--- config.mk ---
export PLATFORM = ihp-sg13g2
export DESIGN_NAME = keypad_num_entry_flat
export DESIGN_NICKNAME = d
export VERILOG_FILES = /design/src/rtl/keypad_num_entry_if.sv /design/src/rtl/keypad_num_entry.sv /design/src/flat_wrapper.sv
export SDC_FILE = /design/constraint.sdc
export NUM_CORES = 1
export LEC_CHECK = 0
export CAP_MARGIN = 10
export CORE_UTILIZATION = 35
export DETAILED_ROUTE_END_ITERATION = 7
export DONT_BUFFER_PORTS = 1
export MAX_ROUTING_LAYER = Metal4
export PLACE_DENSITY = 0.61
export SYNTH_ARGS = -nofsm -noshare
export SYNTH_HDL_FRONTEND = slang
export SYNTH_SLANG_ARGS = --single-unit
--- constraint.sdc ---
create_clock -name clk -period 2.02 [get_ports clk]
set_input_delay 0 -clock clk [delete_from_list [all_inputs] [get_ports clk]]
set_output_delay 0 -clock clk [all_outputs]
set_load 0.005 [all_outputs]
--- src/rtl/keypad_num_entry_if.sv ---
// Keypad matrix plus number-entry result signals for keypad_num_entry.
// The master side is the scanner/entry block; the slave side is the keypad and its consumers.
interface keypad_num_entry_if;
    logic [3:0] col_n;
    logic [3:0] row_n;
    logic [7:0] edit_value;
    logic [7:0] value;
    logic       valid;
    logic       err;

    modport master (
        input  col_n,
        output row_n,
        output edit_value,
        output value,
        output valid,
        output err
    );

    modport slave (
        output col_n,
        input  row_n,
        input  edit_value,
        input  value,
        input  valid,
        input  err
    );
endinterface

--- src/rtl/keypad_num_entry.sv ---
// 4x4 keypad scanner with frame debounce and sign-magnitude decimal entry (0..127).
// Key codes are 4*row+col; digits 0..9, A=sign, B=backspace, C=clear, D=commit.
module keypad_num_entry #(
    parameter int unsigned SCAN_DIV       = 100000,
    parameter int unsigned DEBOUNCE_SCANS = 4
) (
    input  logic                clk,
    input  logic                rst,
    keypad_num_entry_if.master  kp
);

    localparam int unsigned DivW = (SCAN_DIV > 1) ? $clog2(SCAN_DIV) : 1;
    localparam int unsigned DbW  = $clog2(DEBOUNCE_SCANS + 1);

    typedef enum logic {StReleased, StPressed} key_state_e;

    logic [DivW-1:0] div_q;
    logic [1:0]      row_q;
    logic [3:0]      col_s1_q, col_s2_q;
    logic [15:0]     frame_q, frame_now;
    logic            row_end, frame_end;

    assign row_end   = (div_q == DivW'(SCAN_DIV - 1));
    assign frame_end = row_end && (row_q == 2'd3);

    always_ff @(posedge clk or posedge rst) begin
        if (rst) begin
            div_q    <= '0;
            row_q    <= 2'd0;
            col_s1_q <= 4'hF;
            col_s2_q <= 4'hF;
            frame_q  <= '0;
        end else begin
            col_s1_q <= kp.col_n;
            col_s2_q <= col_s1_q;
            if (row_end) begin
                div_q                         <= '0;
                row_q                         <= row_q + 2'd1;
                frame_q[{row_q, 2'b00} +: 4] <= ~col_s2_q;
            end else begin
                div_q <= div_q + DivW'(1);
            end
        end
    end

    // Decode sees the row-3 sample being taken this cycle, not the stale stored copy.
    always_comb begin
        frame_now        = frame_q;
        frame_now[15:12] = ~col_s2_q;
    end

    logic       cand_hit;
    logic [3:0] cand_code;
    logic [4:0] cand;

    always_comb begin
        cand_code = 4'd0;
        for (int i = 0; i < 16; i++) begin
            if (frame_now[i]) cand_code = 4'(i);
        end
        cand_hit = (frame_now != 16'd0) && ((frame_now & (frame_now - 16'd1)) == 16'd0);
        cand     = cand_hit ? {1'b1, cand_code} : 5'd0;
    end

    logic [4:0]     prev_q;
    logic [DbW-1:0] db_cnt_q, db_cnt_d;
    logic           stable;
    key_state_e     state_q, state_d;
    logic           ev_d, ev_q;
    logic [3:0]     ev_code_q;

    always_comb begin
        db_cnt_d = db_cnt_q;
        if (frame_end) begin
            if (cand != prev_q) begin
                db_cnt_d = DbW'(1);
            end else if (db_cnt_q < DbW'(DEBOUNCE_SCANS)) begin
                db_cnt_d = db_cnt_q + DbW'(1);
            end
        end
    end

    assign stable = frame_end && (db_cnt_d == DbW'(DEBOUNCE_SCANS));

    always_comb begin
        state_d = state_q;
        ev_d    = 1'b0;
        case (state_q)
            StReleased: begin
                if (stable && cand[4]) begin
                    state_d = StPressed;
                    ev_d    = 1'b1;
                end
            end
            StPressed: begin
                if (stable && !cand[4]) state_d = StReleased;
            end
            default: state_d = StReleased;
        endcase
    end

    always_ff @(posedge clk or posedge rst) begin
        if (rst) begin
            prev_q    <= 5'd0;
            db_cnt_q  <= '0;
            state_q   <= StReleased;
            ev_q      <= 1'b0;
            ev_code_q <= 4'd0;
        end else begin
            if (frame_end) prev_q <= cand;
            db_cnt_q <= db_cnt_d;
            state_q  <= state_d;
            ev_q     <= ev_d;
            if (ev_d) ev_code_q <= cand[3:0];
        end
    end

    logic [6:0]  mag_q, mag_d;
    logic        sign_q, sign_d;
    logic [1:0]  cnt_q, cnt_d;
    logic [7:0]  value_q, value_d;
    logic        valid_q, valid_d, err_q, err_d;
    logic [1:0]  key_row, key_col;
    logic        is_digit;
    logic [3:0]  digit;
    logic [10:0] prod;

    assign key_row  = ev_code_q[3:2];
    assign key_col  = ev_code_q[1:0];
    assign is_digit = ((key_col != 2'd3) && (key_row != 2'd3)) || (ev_code_q == 4'd13);
    assign digit    = (ev_code_q == 4'd13) ? 4'd0
                    : ({2'b00, key_row} * 4'd3 + {2'b00, key_col} + 4'd1);
    assign prod     = 11'(mag_q) * 11'd10 + 11'(digit);

    always_comb begin
        mag_d   = mag_q;
        sign_d  = sign_q;
        cnt_d   = cnt_q;
        value_d = value_q;
        valid_d = 1'b0;
        err_d   = 1'b0;
        if (ev_q) begin
            if (is_digit) begin
                if ((cnt_q == 2'd3) || (prod > 11'd127)) begin
                    err_d = 1'b1;
                end else begin
                    mag_d = 7'(prod);
                    cnt_d = cnt_q + 2'd1;
                end
            end else begin
                case (ev_code_q)
                    4'd3: sign_d = ~sign_q;
                    4'd7: begin
                        if (cnt_q != 2'd0) begin
                            mag_d = mag_q / 7'd10;
                            cnt_d = cnt_q - 2'd1;
                        end
                    end
                    4'd11: begin
                        mag_d  = 7'd0;
                        sign_d = 1'b0;
                        cnt_d  = 2'd0;
                    end
                    4'd15: begin
                        // Sign is dropped on zero so a committed value is never 0x80.
                        value_d = {sign_q & (mag_q != 7'd0), mag_q};
                        valid_d = 1'b1;
                        mag_d   = 7'd0;
                        sign_d  = 1'b0;
                        cnt_d   = 2'd0;
                    end
                    default: ;
                endcase
            end
        end
    end

    always_ff @(posedge clk or posedge rst) begin
        if (rst) begin
            mag_q   <= 7'd0;
            sign_q  <= 1'b0;
            cnt_q   <= 2'd0;
            value_q <= 8'd0;
            valid_q <= 1'b0;
            err_q   <= 1'b0;
        end else begin
            mag_q   <= mag_d;
            sign_q  <= sign_d;
            cnt_q   <= cnt_d;
            value_q <= value_d;
            valid_q <= valid_d;
            err_q   <= err_d;
        end
    end

    assign kp.row_n      = ~(4'b0001 << row_q);
    assign kp.edit_value = {sign_q, mag_q};
    assign kp.value      = value_q;
    assign kp.valid      = valid_q;
    assign kp.err        = err_q;

endmodule
--- src/flat_wrapper.sv ---
// flat-port wrapper written by rule: the top's interface ports become plain ports
module keypad_num_entry_flat 
#(
    parameter int unsigned SCAN_DIV       = 100000,
    parameter int unsigned DEBOUNCE_SCANS = 4
)
  (clk, rst, kp_col_n, kp_row_n, kp_edit_value, kp_value, kp_valid, kp_err);
  keypad_num_entry_if kp_i ();
  input  logic clk;
  input  logic rst;
  input wire logic [$bits(kp_i.col_n)-1:0] kp_col_n;
  output wire logic [$bits(kp_i.row_n)-1:0] kp_row_n;
  output wire logic [$bits(kp_i.edit_value)-1:0] kp_edit_value;
  output wire logic [$bits(kp_i.value)-1:0] kp_value;
  output wire logic [$bits(kp_i.valid)-1:0] kp_valid;
  output wire logic [$bits(kp_i.err)-1:0] kp_err;
  assign kp_i.col_n = kp_col_n;
  assign kp_row_n = kp_i.row_n;
  assign kp_edit_value = kp_i.edit_value;
  assign kp_value = kp_i.value;
  assign kp_valid = kp_i.valid;
  assign kp_err = kp_i.err;
  keypad_num_entry #(.SCAN_DIV(SCAN_DIV), .DEBOUNCE_SCANS(DEBOUNCE_SCANS)) u_core (.clk(clk), .rst(rst), .kp(kp_i));
endmodule
-- Word level (Yosys, flattened, before mapping)
Index checks and enable logic that the tools add are counted.
- register bits after elaboration: 77
- input port bits: 6
- output and inout port bits: 22
- logic and storage cells: 115
- add/subtract/negate cells: 10
- $mul: 2
- divide/modulo/power cells: 1
- magnitude comparators: 2
- equality and inequality tests: 14
- shift operators: 3
- mux-type cells: 41
- bitwise gates (word level): 7
- reductions and logical operators: 19
- operators with widths (kind ; number):
    two-way mux 4 bit ; 9
    two-way mux 3 bit ; 7
    two-way mux 7 bit ; 3
    adder 17 x 1 -> 17 bit (second input constant) ; 1
    equality test 17 bit (second input constant) ; 1
    two-way mux 17 bit ; 1
    AND 16 bit ; 1
    bitwise mux 16 bit ; 1
    zero test 16 bit ; 1
    nonzero test 16 bit ; 1
    variable shift 4 x 6 -> 16 bit (first input constant) ; 1
    indexed part select 4 x 6 -> 16 bit ; 1
    subtractor 16 x 1 -> 16 bit (second input constant) ; 1
    case mux 7 bit (2 select lines) ; 1
    equality test 4 bit (second input constant) ; 3
    adder 11 x 4 -> 11 bit ; 1
    > comparator 11 x 7 -> 1 bit (second input constant) ; 1
    multiplier 7 x 3 -> 10 bit (second input constant) ; 1
    two-way mux 1 bit ; 10
    two-way mux 2 bit ; 5
    inverter 4 bit ; 2
    divider 7 x 4 -> 7 bit (second input constant) ; 1
    nonzero test 7 bit ; 1
    logical AND 1 bit ; 6
    28 further kinds ; 38

-- Logic depth before layout (Yosys ltp)
Gate-level depths: netlist (run 1).
- depth in word-level cells: 24
- depth in mapped cells: 11
- depth with buffers taken out: 8

-- Worst setup path before layout (run 1)
Ideal clock, no wire load.
- path type: register to register
- from: register u_core.col_s2_q[3]
- to: register u_core.ev_code_q[2]
- setup time: 0.122 ns
- arrival: 1.646 ns
- data required time: 1.898 ns
- slack: 0.252 ns
- stages on the path, launching flop included: 10
- path buffers: 1
- period minus slack after synthesis: 1.768 ns
- cells stage by stage: dfrbpq_1 -> buf_16 -> nor4_2 -> and2_1 -> xnor2_1 -> nor4_2 -> nand4_1 -> and2_1 -> nor4_2 -> mux2_1
- longest elaborated chain between the ends: 14
- elaborated cells between the ends (all ways): 16
- classes of those cells: add/sub: 1; eq/ne: 2; mux: 6; bitwise: 2; reduce/logical: 5
- RTL lines (element ; RTL line ; text):
    start: declaration ; keypad_num_entry.sv:19 ; logic [3:0] col_s1_q, col_s2_q;
    start signal: assignment ; keypad_num_entry.sv:35 ; col_s2_q <= col_s1_q;
    inverter 4 bit * ; keypad_num_entry.sv:49 ; frame_now[15:12] = ~col_s2_q;
    subtractor 16 x 1 -> 16 bit ; keypad_num_entry.sv:61 ; cand_hit = (frame_now != 16'd0) && ((frame_now & (frame_now - 16'd1)) == 16'd0);
    AND 16 bit ; keypad_num_entry.sv:61 ;
    zero test 16 bit ; keypad_num_entry.sv:61 ;
    logical AND 1 bit ; keypad_num_entry.sv:61 ;
    two-way mux 5 bit * ; keypad_num_entry.sv:62 ; cand = cand_hit ? {1'b1, cand_code} : 5'd0;
    != test 5 bit ; keypad_num_entry.sv:75 ; if (cand != prev_q) begin
    two-way mux 3 bit ; keypad_num_entry.sv:75 ;
    two-way mux 3 bit ; keypad_num_entry.sv:74 ; if (frame_end) begin
    equality test 3 bit ; keypad_num_entry.sv:83 ; assign stable = frame_end && (db_cnt_d == DbW'(DEBOUNCE_SCANS));
    logical AND 1 bit ; keypad_num_entry.sv:83 ;
    logical AND 1 bit ; keypad_num_entry.sv:90 ; if (stable && cand[4]) begin
    two-way mux 1 bit ; keypad_num_entry.sv:90 ;
    two-way mux 1 bit ; keypad_num_entry.sv:88 ; case (state_q)
    end signal: assignment ; keypad_num_entry.sv:114 ; if (ev_d) ev_code_q <= cand[3:0];
    end: declaration ; keypad_num_entry.sv:70 ; logic [3:0] ev_code_q;
Every way passes the cells marked *; elsewhere a longest branch is shown, timed or not.
A chain may end at the register's enable or synchronous reset.

-- Final worst setup path (run 1)
- from: register u_core.frame_q[9]
- to: register u_core.ev_code_q[0]
- longest elaborated chain between the ends: 16
- elaborated cells between the ends (all ways): 21
- classes of those cells: add/sub: 1; eq/ne: 2; mux: 12; bitwise: 1; reduce/logical: 5
- RTL lines (element ; RTL line ; text):
    start: declaration ; keypad_num_entry.sv:20 ; logic [15:0] frame_q, frame_now;
    start signal: indexed assignment ; keypad_num_entry.sv:39 ; frame_q[{row_q, 2'b00} +: 4] <= ~col_s2_q;
    branches (longest 7 deep; another with subtractor 16 x 1 -> 16 bit) ; n/a ;
    two-way mux 5 bit * ; keypad_num_entry.sv:62 ;
    != test 5 bit ; keypad_num_entry.sv:75 ;
    two-way mux 3 bit ; keypad_num_entry.sv:75 ;
    two-way mux 3 bit ; keypad_num_entry.sv:74 ;
    equality test 3 bit ; keypad_num_entry.sv:83 ;
    logical AND 1 bit ; keypad_num_entry.sv:83 ;
    logical AND 1 bit ; keypad_num_entry.sv:90 ;
    two-way mux 1 bit ; keypad_num_entry.sv:90 ;
    two-way mux 1 bit ; keypad_num_entry.sv:88 ;
Every way passes the cells marked *.

==> impl_metrics.env, run 1 <==
export IMPL_failed_checks="max-fanout violations"
export IMPL_ys_ff_latch=73
export IMPL_worstHoldStart="kp_col_n[2]"
export IMPL_cts_buffers=17
export IMPL_end_kind="flip-flop"
export IMPL_ctsResizeCount=0
export IMPL_die_area_um2=34290
export IMPL_netlist_top_cells_count="73 x dfrbpq_1, 39 x o21ai_1, 35 x nand2_1, 32 x mux2_1"
export IMPL_setup_tns_ps=0
export IMPL_p_comb_frac=0.015
export IMPL_drtIter0Drc=175
export IMPL_cts_setup_buffers=0
export IMPL_switching_power_uw=519.6
export IMPL_top_layer_used="Metal4"
export IMPL_finalHoldViolations=0
export IMPL_irDropWorstVdd_mv=4.815
export IMPL_die_w_um=185.2
export IMPL_fill_cells=1341
export IMPL_crit_cells=9
export IMPL_timing_rr_start="u_core.frame_q[9]"
export IMPL_rsz0062_at_grt="false"
export IMPL_timing_final_crit_share=0.8893
export IMPL_p_leak_nw=891.1
export IMPL_fin_crit_ps=1796
export IMPL_io_pins=28
export IMPL_cts_clk_slew_worst_paths_ps=30
export IMPL_wl_per_cell_um=25.12
export IMPL_syn_area_um2=7894
export IMPL_diodes=0
export IMPL_cp_required_ps=2190
export IMPL_gp_congestion=0.5911
export IMPL_cpPeakStageDelay_ps=270
export IMPL_wl_metal3_um=5679
export IMPL_swShare=0.1411
export IMPL_die_y_um=185.2
export IMPL_clockRootBuffer="buf_8"
export IMPL_totalWireLength_um=12990
export IMPL_drc=0
export IMPL_multi_input_area_um2=3778
export IMPL_critical_path_arrival_ps=1970
export IMPL_clockPowerShare=0.454
export IMPL_cpLargestDelayFamily="simple AND/OR/NAND/NOR gates"
export IMPL_fin_worst_skew_ps=4.043
export IMPL_synth_cell_type_count=35
export IMPL_setup_violations=0
export IMPL_worstSetupStartpointType="flip-flop"
export IMPL_yosysMostFrequentCell="dfrbpq_1"
export IMPL_post_dp_hpwl_um=10070
export IMPL_yosys_area_top_type_share=0.4530
export IMPL_syn_instance_count=483
export IMPL_ys_top_cells_by_area="dfrbpq_1 45%, mux2_1 7.4%, o21ai_1 4.5%, xnor2_1 3.5%, nand2_1 3.2%"
export IMPL_path_cells="nor4_2, and2_1, xnor2_1, nor4_2, buf_1, or2_2, and2_1, nor4_2, mux2_1"
export IMPL_ctsHoldBuffers=5
export IMPL_grt_pass1_wl_um=21480
export IMPL_ant_nets=0
export IMPL_track_usage=0.07461
export IMPL_clock_sinks=73
export IMPL_synth_avg_cell_area_um2=16.34
export IMPL_final_nets=518
export IMPL_clockBufferDepth=2
export IMPL_p_per_area_nw_per_um2=424.6
export IMPL_drv_slew=0
export IMPL_grt_pass1_vias=3501
export IMPL_hp_class="in -> reg"
export IMPL_path_buf_inv=1
export IMPL_final_cell_area_um2=8675
export IMPL_synthFlopType="dfrbpq_1"
export IMPL_port_buffers=0
export IMPL_cts_tree="built"
export IMPL_grt_remaining_overflow=0
export IMPL_critical_path_class="reg -> reg"
export IMPL_status="complete, but fails checks"
export IMPL_core_um2=22080
export IMPL_synthesis_nets=489
export IMPL_tightest_slew_ps=445.6
export IMPL_yosys_area_top_type="dfrbpq_1"
export IMPL_dr_wl_metal4_um=332
export IMPL_crit_start="u_core.frame_q[9]"
export IMPL_num_vias=3456
export IMPL_clock_fmax_ghz=0.5567
export IMPL_holdPathStages=2
export IMPL_tapCellCount=0
export IMPL_pwr_share_seq=0.531
export IMPL_final_seq_area_um2=3576
export IMPL_yosysSeqAreaShare=0.4530
export IMPL_grt_max_degree=17
export IMPL_cap_violations=0
export IMPL_clk_latency_ps=290
export IMPL_drt_metal2_wl_um=6974
export IMPL_relSlewSlack=0.8223
export IMPL_h_tree_depth=4
export IMPL_rows=39
export IMPL_critPathMaxFanout=7
export IMPL_worstRegToRegCells=9
export IMPL_crit_slowest_cell="nor4_2"
export IMPL_path_common_cell="nor4_2"
export IMPL_yosys_warnings=1
export IMPL_p_int_mw=3.163
export IMPL_viasPerCell=6.685
export IMPL_dpl_cell_area_um2=7806
export IMPL_antenna_found_initial=0
export IMPL_fanout_violations=1
export IMPL_area_delta_synth_final_pct=9.883
export IMPL_drive_gt1_frac=0.06190
export IMPL_start_util=0.3576
export IMPL_drtPass1Iterations=4
[final timing paths]
kind                                        to  slack [ps]
setup / recovery           u_core.ev_code_q[0]         220
hold / removal              u_core.col_s1_q[2]         120
setup reg to reg           u_core.ev_code_q[0]         220
hold reg to reg             u_core.col_s2_q[1]         190
max in group asynchronous     u_core.prev_q[3]        1160
min in group asynchronous   u_core.kp.value[0]         310
[per-stage QoR]
step	hold WS, ps	instances	total power, mW	worst slack, ps	util
global route	119.6	517	3.778	107.7	0.3929
finish	119.7	517	3.683	223.7	0.3929
detailed placement	54.64	488	2.021	241.6	0.3536
global placement	51.88	488	2.019	289.9	0.3536
floorplan	50.84	483	2.018	251.6	-
CTS	100.9	517	3.721	232.1	0.3929
[metal layers]
metal   vias to the layer above  track usage
Metal5                        -            -
Metal4                        0            0
Metal3                       74      0.08404
Metal2                     1587       0.1371
Metal1                     1795            -
[logic make-up (layout without fill, tap and decap cells)]
kind of cell / count (synthesis) / after routing / synth area share
mux: 36 / 36 / 0.08366
buf+inv: 64 / 98 / 0.06849
flops: 73 / 73 / 0.4530
xor+xnor: 29 / 29 / 0.05332
compound gates: 91 / 91 / 0.1172
simple gates: 190 / 190 / 0.2243
[cell type report]
class                           count  area share
Clock inverter                      7    0.004392
Sequential cell                    73      0.4123
Clock buffer                       17     0.08638
Inverter                           30     0.01882
Timing Repair Buffer               44     0.04267
Multi-Input combinational cell    346      0.4355
[layout by cell type, fill, tap and decap left out, types with 6 or more instances in the layout]
cell,netlist,final
buf_1,18,36
nand3_1,27,27
nor2b_1,6,6
a21oi_1,21,21
xnor2_1,19,19
nand2b_1,13,13
and2_1,12,12
mux2_1,32,32
inv_1,30,37
buf_16,1,16
nand2_1,35,35
dfrbpq_1,73,73
nor3_1,14,14
o21ai_1,39,39
or2_1,13,13
a22oi_1,12,12
nand4_1,6,6
nor4_1,10,10
xor2_1,10,10
nor2_1,30,30
a21o_1,14,14
[flip-flops by register name, indices dropped and copies added, names as in the netlist]
name / count
u_core.sign_q: 1
u_core.mag_q: 7
u_core.kp.value: 8
u_core.state_q: 1
u_core.kp.valid: 1
u_core.col_s2_q: 4
u_core.kp.err: 1
u_core.ev_code_q: 4
u_core.cnt_q: 2
u_core.div_q: 17
u_core.row_q: 2
u_core.frame_q: 12
u_core.db_cnt_q: 3
u_core.col_s1_q: 4
u_core.prev_q: 5
u_core.ev_q: 1
[worst reg2reg max path, stage delays in order, from the launching register on]
cell and delay [ps]:
dfrbpq_1 220, nor4_2 270, and2_1 190, xnor2_1 120
nor4_2 60, buf_1 130, or2_2 170, and2_1 80
nor4_2 230, mux2_1 210
[power groups by stage]
stage               sequential (mW)  clock [mW]  combinational (mW)
floorplan                      1.97           0              0.0454
global placement               1.97           0              0.0470
detailed placement             1.97           0              0.0483
CTS                            1.96        1.71              0.0546
global route                   1.96        1.76              0.0603
finish                         1.96        1.67              0.0536
(Power assumes the default switching activity.)
==> run 2: changes to the inputs <==
--- a/config.mk
+++ b/config.mk
@@ -6,6 +6,7 @@
 export NUM_CORES = 1
 export LEC_CHECK = 0
 export CAP_MARGIN = 10
+export CORE_ASPECT_RATIO = 1.1
 export CORE_UTILIZATION = 35
 export DETAILED_ROUTE_END_ITERATION = 7
 export DONT_BUFFER_PORTS = 1
==> impl_metrics.env, run 2 (same netlist as run 1, synthesis figures left out) <==
export IMPL_cts_clk_slew_worst_paths_ps=30
export IMPL_drtIter0Drc=280
export IMPL_io_pins=28
export IMPL_fanout_violations=1
export IMPL_setup_tns_ps=0
export IMPL_critical_path_arrival_ps=2020
export IMPL_timing_rr_start="u_core.col_s2_q[3]"
export IMPL_fin_total_pwr_mw=3.699
export IMPL_cpPeakStageDelay_ps=270
export IMPL_final_nets=520
export IMPL_use_metal4=0
export IMPL_grt_pass1_wl_um=21540
export IMPL_die_y_um=192.5
export IMPL_drive_gt1_frac=0.05973
export IMPL_tightest_slew_ps=488.8
export IMPL_wl_per_cell_um=25.18
export IMPL_clk_latency_ps=290
export IMPL_crit_slowest_cell="nor4_2"
export IMPL_dpl_cell_area_um2=7826
export IMPL_grt_pass1_vias=3422
export IMPL_crit_start="u_core.col_s2_q[3]"
export IMPL_busiest_layer="Metal2"
export IMPL_grt_max_degree=17
export IMPL_fin_crit_ps=1845
export IMPL_p_leak_nw=888.2
export IMPL_fin_worst_skew_ps=6.692
export IMPL_ant_nets=0
export IMPL_clock_fmax_ghz=0.5420
export IMPL_die_area_um2=34310
export IMPL_p_per_area_nw_per_um2=426.2
export IMPL_cp_required_ps=2190
export IMPL_ctsHoldBuffers=4
export IMPL_clockBufferDepth=2
export IMPL_tapCellCount=0
export IMPL_largest_reg_flops=17
export IMPL_core_um2=22090
export IMPL_drtPass1Iterations=4
export IMPL_totalWireLength_um=13070
export IMPL_cts_tree="built"
export IMPL_grtUsagemetal3=0.07764
export IMPL_track_usage=0.07435
export IMPL_cts_buffers=17
export IMPL_setup_violations=0
export IMPL_irDropWorstVdd_mv=6.346
export IMPL_worstSetupStartpointType="flip-flop"
export IMPL_drv_slew=0
export IMPL_layout_commonest_cell="dfrbpq_1"
export IMPL_viasPerCell=6.645
export IMPL_grt_remaining_overflow=0
export IMPL_end_kind="flip-flop"
export IMPL_num_vias=3449
export IMPL_wl_metal3_um=5477
export IMPL_rows=41
export IMPL_dp_slack_ps=175.6
export IMPL_finalHoldViolations=0
export IMPL_relSlewSlack=0.8051
export IMPL_status="complete, but fails checks"
export IMPL_h_tree_depth=4
export IMPL_layout_common_cells="73 x dfrbpq_1, 40 x buf_1, 39 x o21ai_1"
export IMPL_antenna_found_initial=0
export IMPL_diodes=0
export IMPL_critPathMaxFanout=8
export IMPL_ctsResizeCount=0
export IMPL_fill_cells=1354
export IMPL_top_register="u_core.div_q"
export IMPL_timing_final_crit_share=0.9133
export IMPL_clockRootBuffer="buf_8"
export IMPL_gp_congestion=0.6001
export IMPL_cap_violations=0
export IMPL_area_delta_synth_final_pct=9.929
export IMPL_start_util=0.3573
export IMPL_die_w_um=178.2
export IMPL_post_dp_hpwl_um=9876
export IMPL_failed_checks="max-fanout violations"
export IMPL_final_util=0.3928
export IMPL_path_common_cell="nor4_2"
export IMPL_critical_path_class="reg -> reg"
export IMPL_cts_setup_buffers=0
export IMPL_final_cell_area_um2=8678
export IMPL_setup_slack_ps=175.1
export IMPL_rsz0062_at_grt="false"
export IMPL_dr_wl_metal4_um=391
export IMPL_drt_metal2_wl_um=7201
export IMPL_clock_sinks=73
export IMPL_grtUsagemetal2=0.1445
export IMPL_drc=0
export IMPL_path_cells="nor4_2, and2_1, xnor2_1, nor4_2, buf_1, or2_2, and2_1, nor4_2, mux2_1"
export IMPL_hp_class="in -> async"
export IMPL_port_buffers=0
-- run 2: cell count changes in the layout (fill, tap and decap cells not counted) --
cell / before / now
buf_1: 36 / 40
dlygate4sd3_1: 5 / 4
buf_2: 3 / 2
-- run 2: critical path: cells and delay by family, from the launching register on --
kind	cells	cell delay, ps
AND/OR/NAND/NOR	6	1000
flip-flops	1	260
multiplexers	1	220
buffers and inverters	1	140
XOR/XNOR	1	110
-- run 2: stage by stage --
step	std cells	hold WS, ps
after CTS	519	52.66
after detailed placement	491	53.91
after global routing	519	67.10
final	519	32.37
after global placement	491	54.16
after floorplan	483	50.84
-- run 2: final cells by class --
type                            instances  area [um2]  area share
Clock buffer                           17       749.3     0.08635
Timing Repair Buffer                   46       373.8     0.04307
Sequential cell                        73        3576      0.4121
Multi-Input combinational cell        346        3778      0.4353
Inverter                               30       163.3     0.01882
Clock inverter                          7       38.10    0.004391
-- run 2: worst paths after layout --
| path | to | slack [ps] | cells after the start |
|---|---|---|---|
| setup / recovery | u_core.ev_code_q[1] | 180 | 9 |
| setup reg to reg | u_core.ev_code_q[1] | 180 | 9 |
| hold / removal | u_core.div_q[0] | 30 | 1 |
| max in group asynchronous | u_core.div_q[12] | 1480 | 3 |
| hold reg to reg | u_core.col_s2_q[3] | 190 | 0 |
| min in group clk | u_core.col_s1_q[3] | 110 | 2 |
-- run 2: layer usage --
layer,share of wire,vias to the layer above
Metal5,0,-
Metal4,0.030,0
Metal3,0.42,81
Metal2,0.55,1565
Metal1,-,1803
-- run 2: report_power, final --
group	internal, mW	switching, mW
clock	1.19	0.496
combinational	0.0187	0.0340
sequential	1.95	0.00540
==> run 3: changes to the inputs <==
--- a/config.mk
+++ b/config.mk
@@ -5,11 +5,13 @@
 export SDC_FILE = /design/constraint.sdc
 export NUM_CORES = 1
 export LEC_CHECK = 0
+export ABC_AREA = 1
 export CAP_MARGIN = 10
 export CORE_ASPECT_RATIO = 1.1
 export CORE_UTILIZATION = 35
 export DETAILED_ROUTE_END_ITERATION = 7
 export DONT_BUFFER_PORTS = 1
+export HOLD_SLACK_MARGIN = 0.1
 export MAX_ROUTING_LAYER = Metal4
 export PLACE_DENSITY = 0.61
 export SYNTH_ARGS = -nofsm -noshare
==> impl_metrics.env, run 3 <==
export IMPL_totalWireLength_um=12440
export IMPL_p_leak_nw=775.5
export IMPL_final_nets=575
export IMPL_ys_ff_latch=73
export IMPL_num_vias=3375
export IMPL_port_buffers=0
export IMPL_die_y_um=186.7
export IMPL_irDropWorstVdd_mv=11.43
export IMPL_drive_gt1_frac=0.1307
export IMPL_critical_path_class="reg -> reg"
export IMPL_regToRegEndpoint="u_core.ev_code_q[2]"
export IMPL_area_delta_synth_final_pct=16.42
export IMPL_top_register="u_core.div_q"
export IMPL_clockPowerShare=0.455
export IMPL_cap_violations=0
export IMPL_critPathMaxFanout=6
export IMPL_drv_slew=0
export IMPL_cts_buffers=17
export IMPL_clock_fmax_ghz=0.5196
export IMPL_fin_hold_ws_ps=114.4
export IMPL_p_comb_frac=0.020
export IMPL_drtIter0Drc=111
export IMPL_die_area_um2=32290
export IMPL_yosysMostFrequentCell="nand2_1"
export IMPL_synthFlopType="dfrbpq_1"
export IMPL_start_util=0.3619
export IMPL_p_per_area_nw_per_um2=436.4
export IMPL_synthesis_nets=520
export IMPL_yosys_area_top_type_share=0.4882
export IMPL_cpPeakStageDelay_ps=190
export IMPL_h_tree_depth=4
export IMPL_yosys_area_top_type="dfrbpq_1"
export IMPL_setup_violations=0
export IMPL_failed_checks="max-fanout violations"
export IMPL_track_usage=0.07350
export IMPL_synth_cell_type_count=32
export IMPL_dpl_cell_area_um2=7395
export IMPL_worstSetupStartpointType="flip-flop"
export IMPL_hp_class="in -> reg"
export IMPL_status="complete, but fails checks"
export IMPL_cp_required_ps=2190
export IMPL_fin_crit_ps=1925
export IMPL_yosysSeqAreaShare=0.4882
export IMPL_post_dp_hpwl_um=9191
export IMPL_drtPass1Iterations=4
export IMPL_netlist_top_cells_count="88 x nand2_1, 77 x inv_1, 73 x dfrbpq_1, 51 x nor2_1, 50 x o21ai_1"
export IMPL_drc=0
export IMPL_clock_sinks=73
export IMPL_finalHoldViolations=0
export IMPL_grt_remaining_overflow=0
export IMPL_crit_slowest_cell="dfrbpq_2"
export IMPL_core_um2=20240
export IMPL_switching_power_uw=547.7
export IMPL_gp_congestion=0.6015
export IMPL_wl_per_cell_um=21.67
export IMPL_tightest_slew_ps=470.6
export IMPL_io_pins=28
export IMPL_p_int_mw=3.173
export IMPL_tapCellCount=0
export IMPL_fanout_violations=1
export IMPL_path_cells="nor2_2, nand3_1, o21ai_1, o21ai_1, nor2_2, nand2_2, nor2_2, nand2_2, nand2_1, nand3_1, nor2_2, nand2_2, nor2b_2, nand4_1, nor2b_2, nand2_2, nand2_1, nand2_1"
export IMPL_swShare=0.1472
export IMPL_critical_path_arrival_ps=2100
export IMPL_syn_area_um2=7325
export IMPL_clk_latency_ps=290
export IMPL_timing_final_crit_share=0.9527
export IMPL_largest_reg_flops=17
export IMPL_yosys_warnings=1
export IMPL_cts_tree="built"
export IMPL_die_w_um=172.9
export IMPL_synth_avg_cell_area_um2=14.25
export IMPL_diodes=0
export IMPL_viasPerCell=5.880
export IMPL_ys_top_cells_by_area="dfrbpq_1 49%, nand2_1 8.7%, o21ai_1 6.2%, inv_1 5.7%, nor2_1 5.1%"
export IMPL_clockBufferDepth=2
export IMPL_layout_common_cells="81 x inv_1, 81 x nand2_1, 64 x dfrbpq_1"
export IMPL_endpoint="u_core.ev_code_q[2]"
export IMPL_ant_nets=0
export IMPL_rrSetupSlack_ps=100
export IMPL_crit_start="u_core.frame_q[3]"
export IMPL_final_cell_area_um2=8528
export IMPL_antenna_found_initial=0
export IMPL_cts_clk_slew_worst_paths_ps=30
export IMPL_end_kind="flip-flop"
export IMPL_fin_worst_skew_ps=6.155
export IMPL_clockRootBuffer="buf_8"
export IMPL_rsz0062_at_grt="true"
export IMPL_grt_pass1_wl_um=19640
export IMPL_rows=39
export IMPL_relSlewSlack=0.8123
export IMPL_pwr_share_seq=0.525
export IMPL_timing_rr_start="u_core.frame_q[3]"
export IMPL_syn_instance_count=514
export IMPL_worstRegToRegCells=18
export IMPL_grt_max_degree=17
export IMPL_grt_pass1_vias=3276
==> run 3: changes by cell type after synthesis, sizes merged, moves of 10 or more <==
cell / change
a22oi: -10
o21ai: +11
or2: -15
buf: -22
inv: +53
nor2: +29
mux2: -35
nand2: +59
==> run 3: area by class of cell <==
| class | count | area [um2] |
|---|---|---|
| Timing Repair Buffer | 48 | 446.3 |
| Clock inverter | 7 | 38.10 |
| Inverter | 83 | 479.0 |
| Sequential cell | 73 | 3593 |
| Clock buffer | 17 | 749.3 |
| Fill cell | 1260 | 11710 |
| Multi-Input combinational cell | 346 | 3222 |
==> run 3: metal layers <==
metal / routed length (um) / up-vias / share of wire / GRT usage
Metal3: 5166 / 57 / 0.42 / 0.07718
Metal2: 6951 / 1497 / 0.56 / 0.1420
Metal1: - / 1821 / - / -
Metal4: 322 / 0 / 0.026 / 0
Metal5: 0 / - / 0 / -
==> run 3: worst min path at each step <==
stage / start / end / slack, ps / cells past startpoint
final: kp_col_n[2] / u_core.col_s1_q[2] / 110 / 2
after global routing: kp_col_n[2] / u_core.col_s1_q[2] / 100 / 2
after CTS: kp_col_n[2] / u_core.col_s1_q[2] / 100 / 2
after detailed placement: kp_col_n[2] / u_core.col_s1_q[2] / 50 / 1
after global placement: kp_col_n[2] / u_core.col_s1_q[2] / 50 / 1
after floorplan: kp_col_n[0] / u_core.col_s1_q[0] / 50 / 1
==> run 3: timing repair <==
| action | 4_1_cts | 5_1_grt |
|---|---|---|
| pin swaps | 0 | 14 |
| hold buffers | 6 | 0 |
| gates cloned | 0 | 0 |
| hold endpoints to repair | 8 | 0 |
| setup endpoints to repair | 7 | 18 |
| setup buffers | 0 | 17 |
| resized for setup | 2 | 30 |
==> run 3: metrics by stage <==
stage	worst slack (ps)	instances	total power, mW	util	setup TNS, ps
after detailed placement	-18.87	527	2.031	0.3654	-35.91
after CTS	44.87	557	3.743	0.4094	0
after global routing	-92.55	574	3.814	0.4214	-391.6
after global placement	25.35	527	2.029	0.3654	0
after floorplan	259.1	514	2.015	-	0
final	95.48	574	3.722	0.4214	0
==> run 3: logic make-up after synthesis <==
| group | after synthesis | synth area share |
|---|---|---|
| simple gates | 231 | 0.2648 |
| buf+inv | 95 | 0.08026 |
| compound gates | 89 | 0.1147 |
| flops | 73 | 0.4882 |
| xor+xnor | 25 | 0.04954 |
| mux | 1 | 0.002477 |
==> run 3: power by group through the flow <==
stage / Combinational [mW] / Clock [mW] / Sequential [mW]
floorplan: 0.0418 / 0 / 1.97
global placement: 0.0594 / 0 / 1.97
detailed placement: 0.0606 / 0 / 1.97
CTS: 0.0678 / 1.72 / 1.95
global route: 0.0815 / 1.78 / 1.95
finish: 0.0736 / 1.69 / 1.95
==> run 3: worst max-delay path, delay by kind of cell (launching register included) <==
kind               cells  cell delay, ps
and+or+nand+nor       16            1430
AOI/OAI and AO/OA      2             180
DFF                    1             190
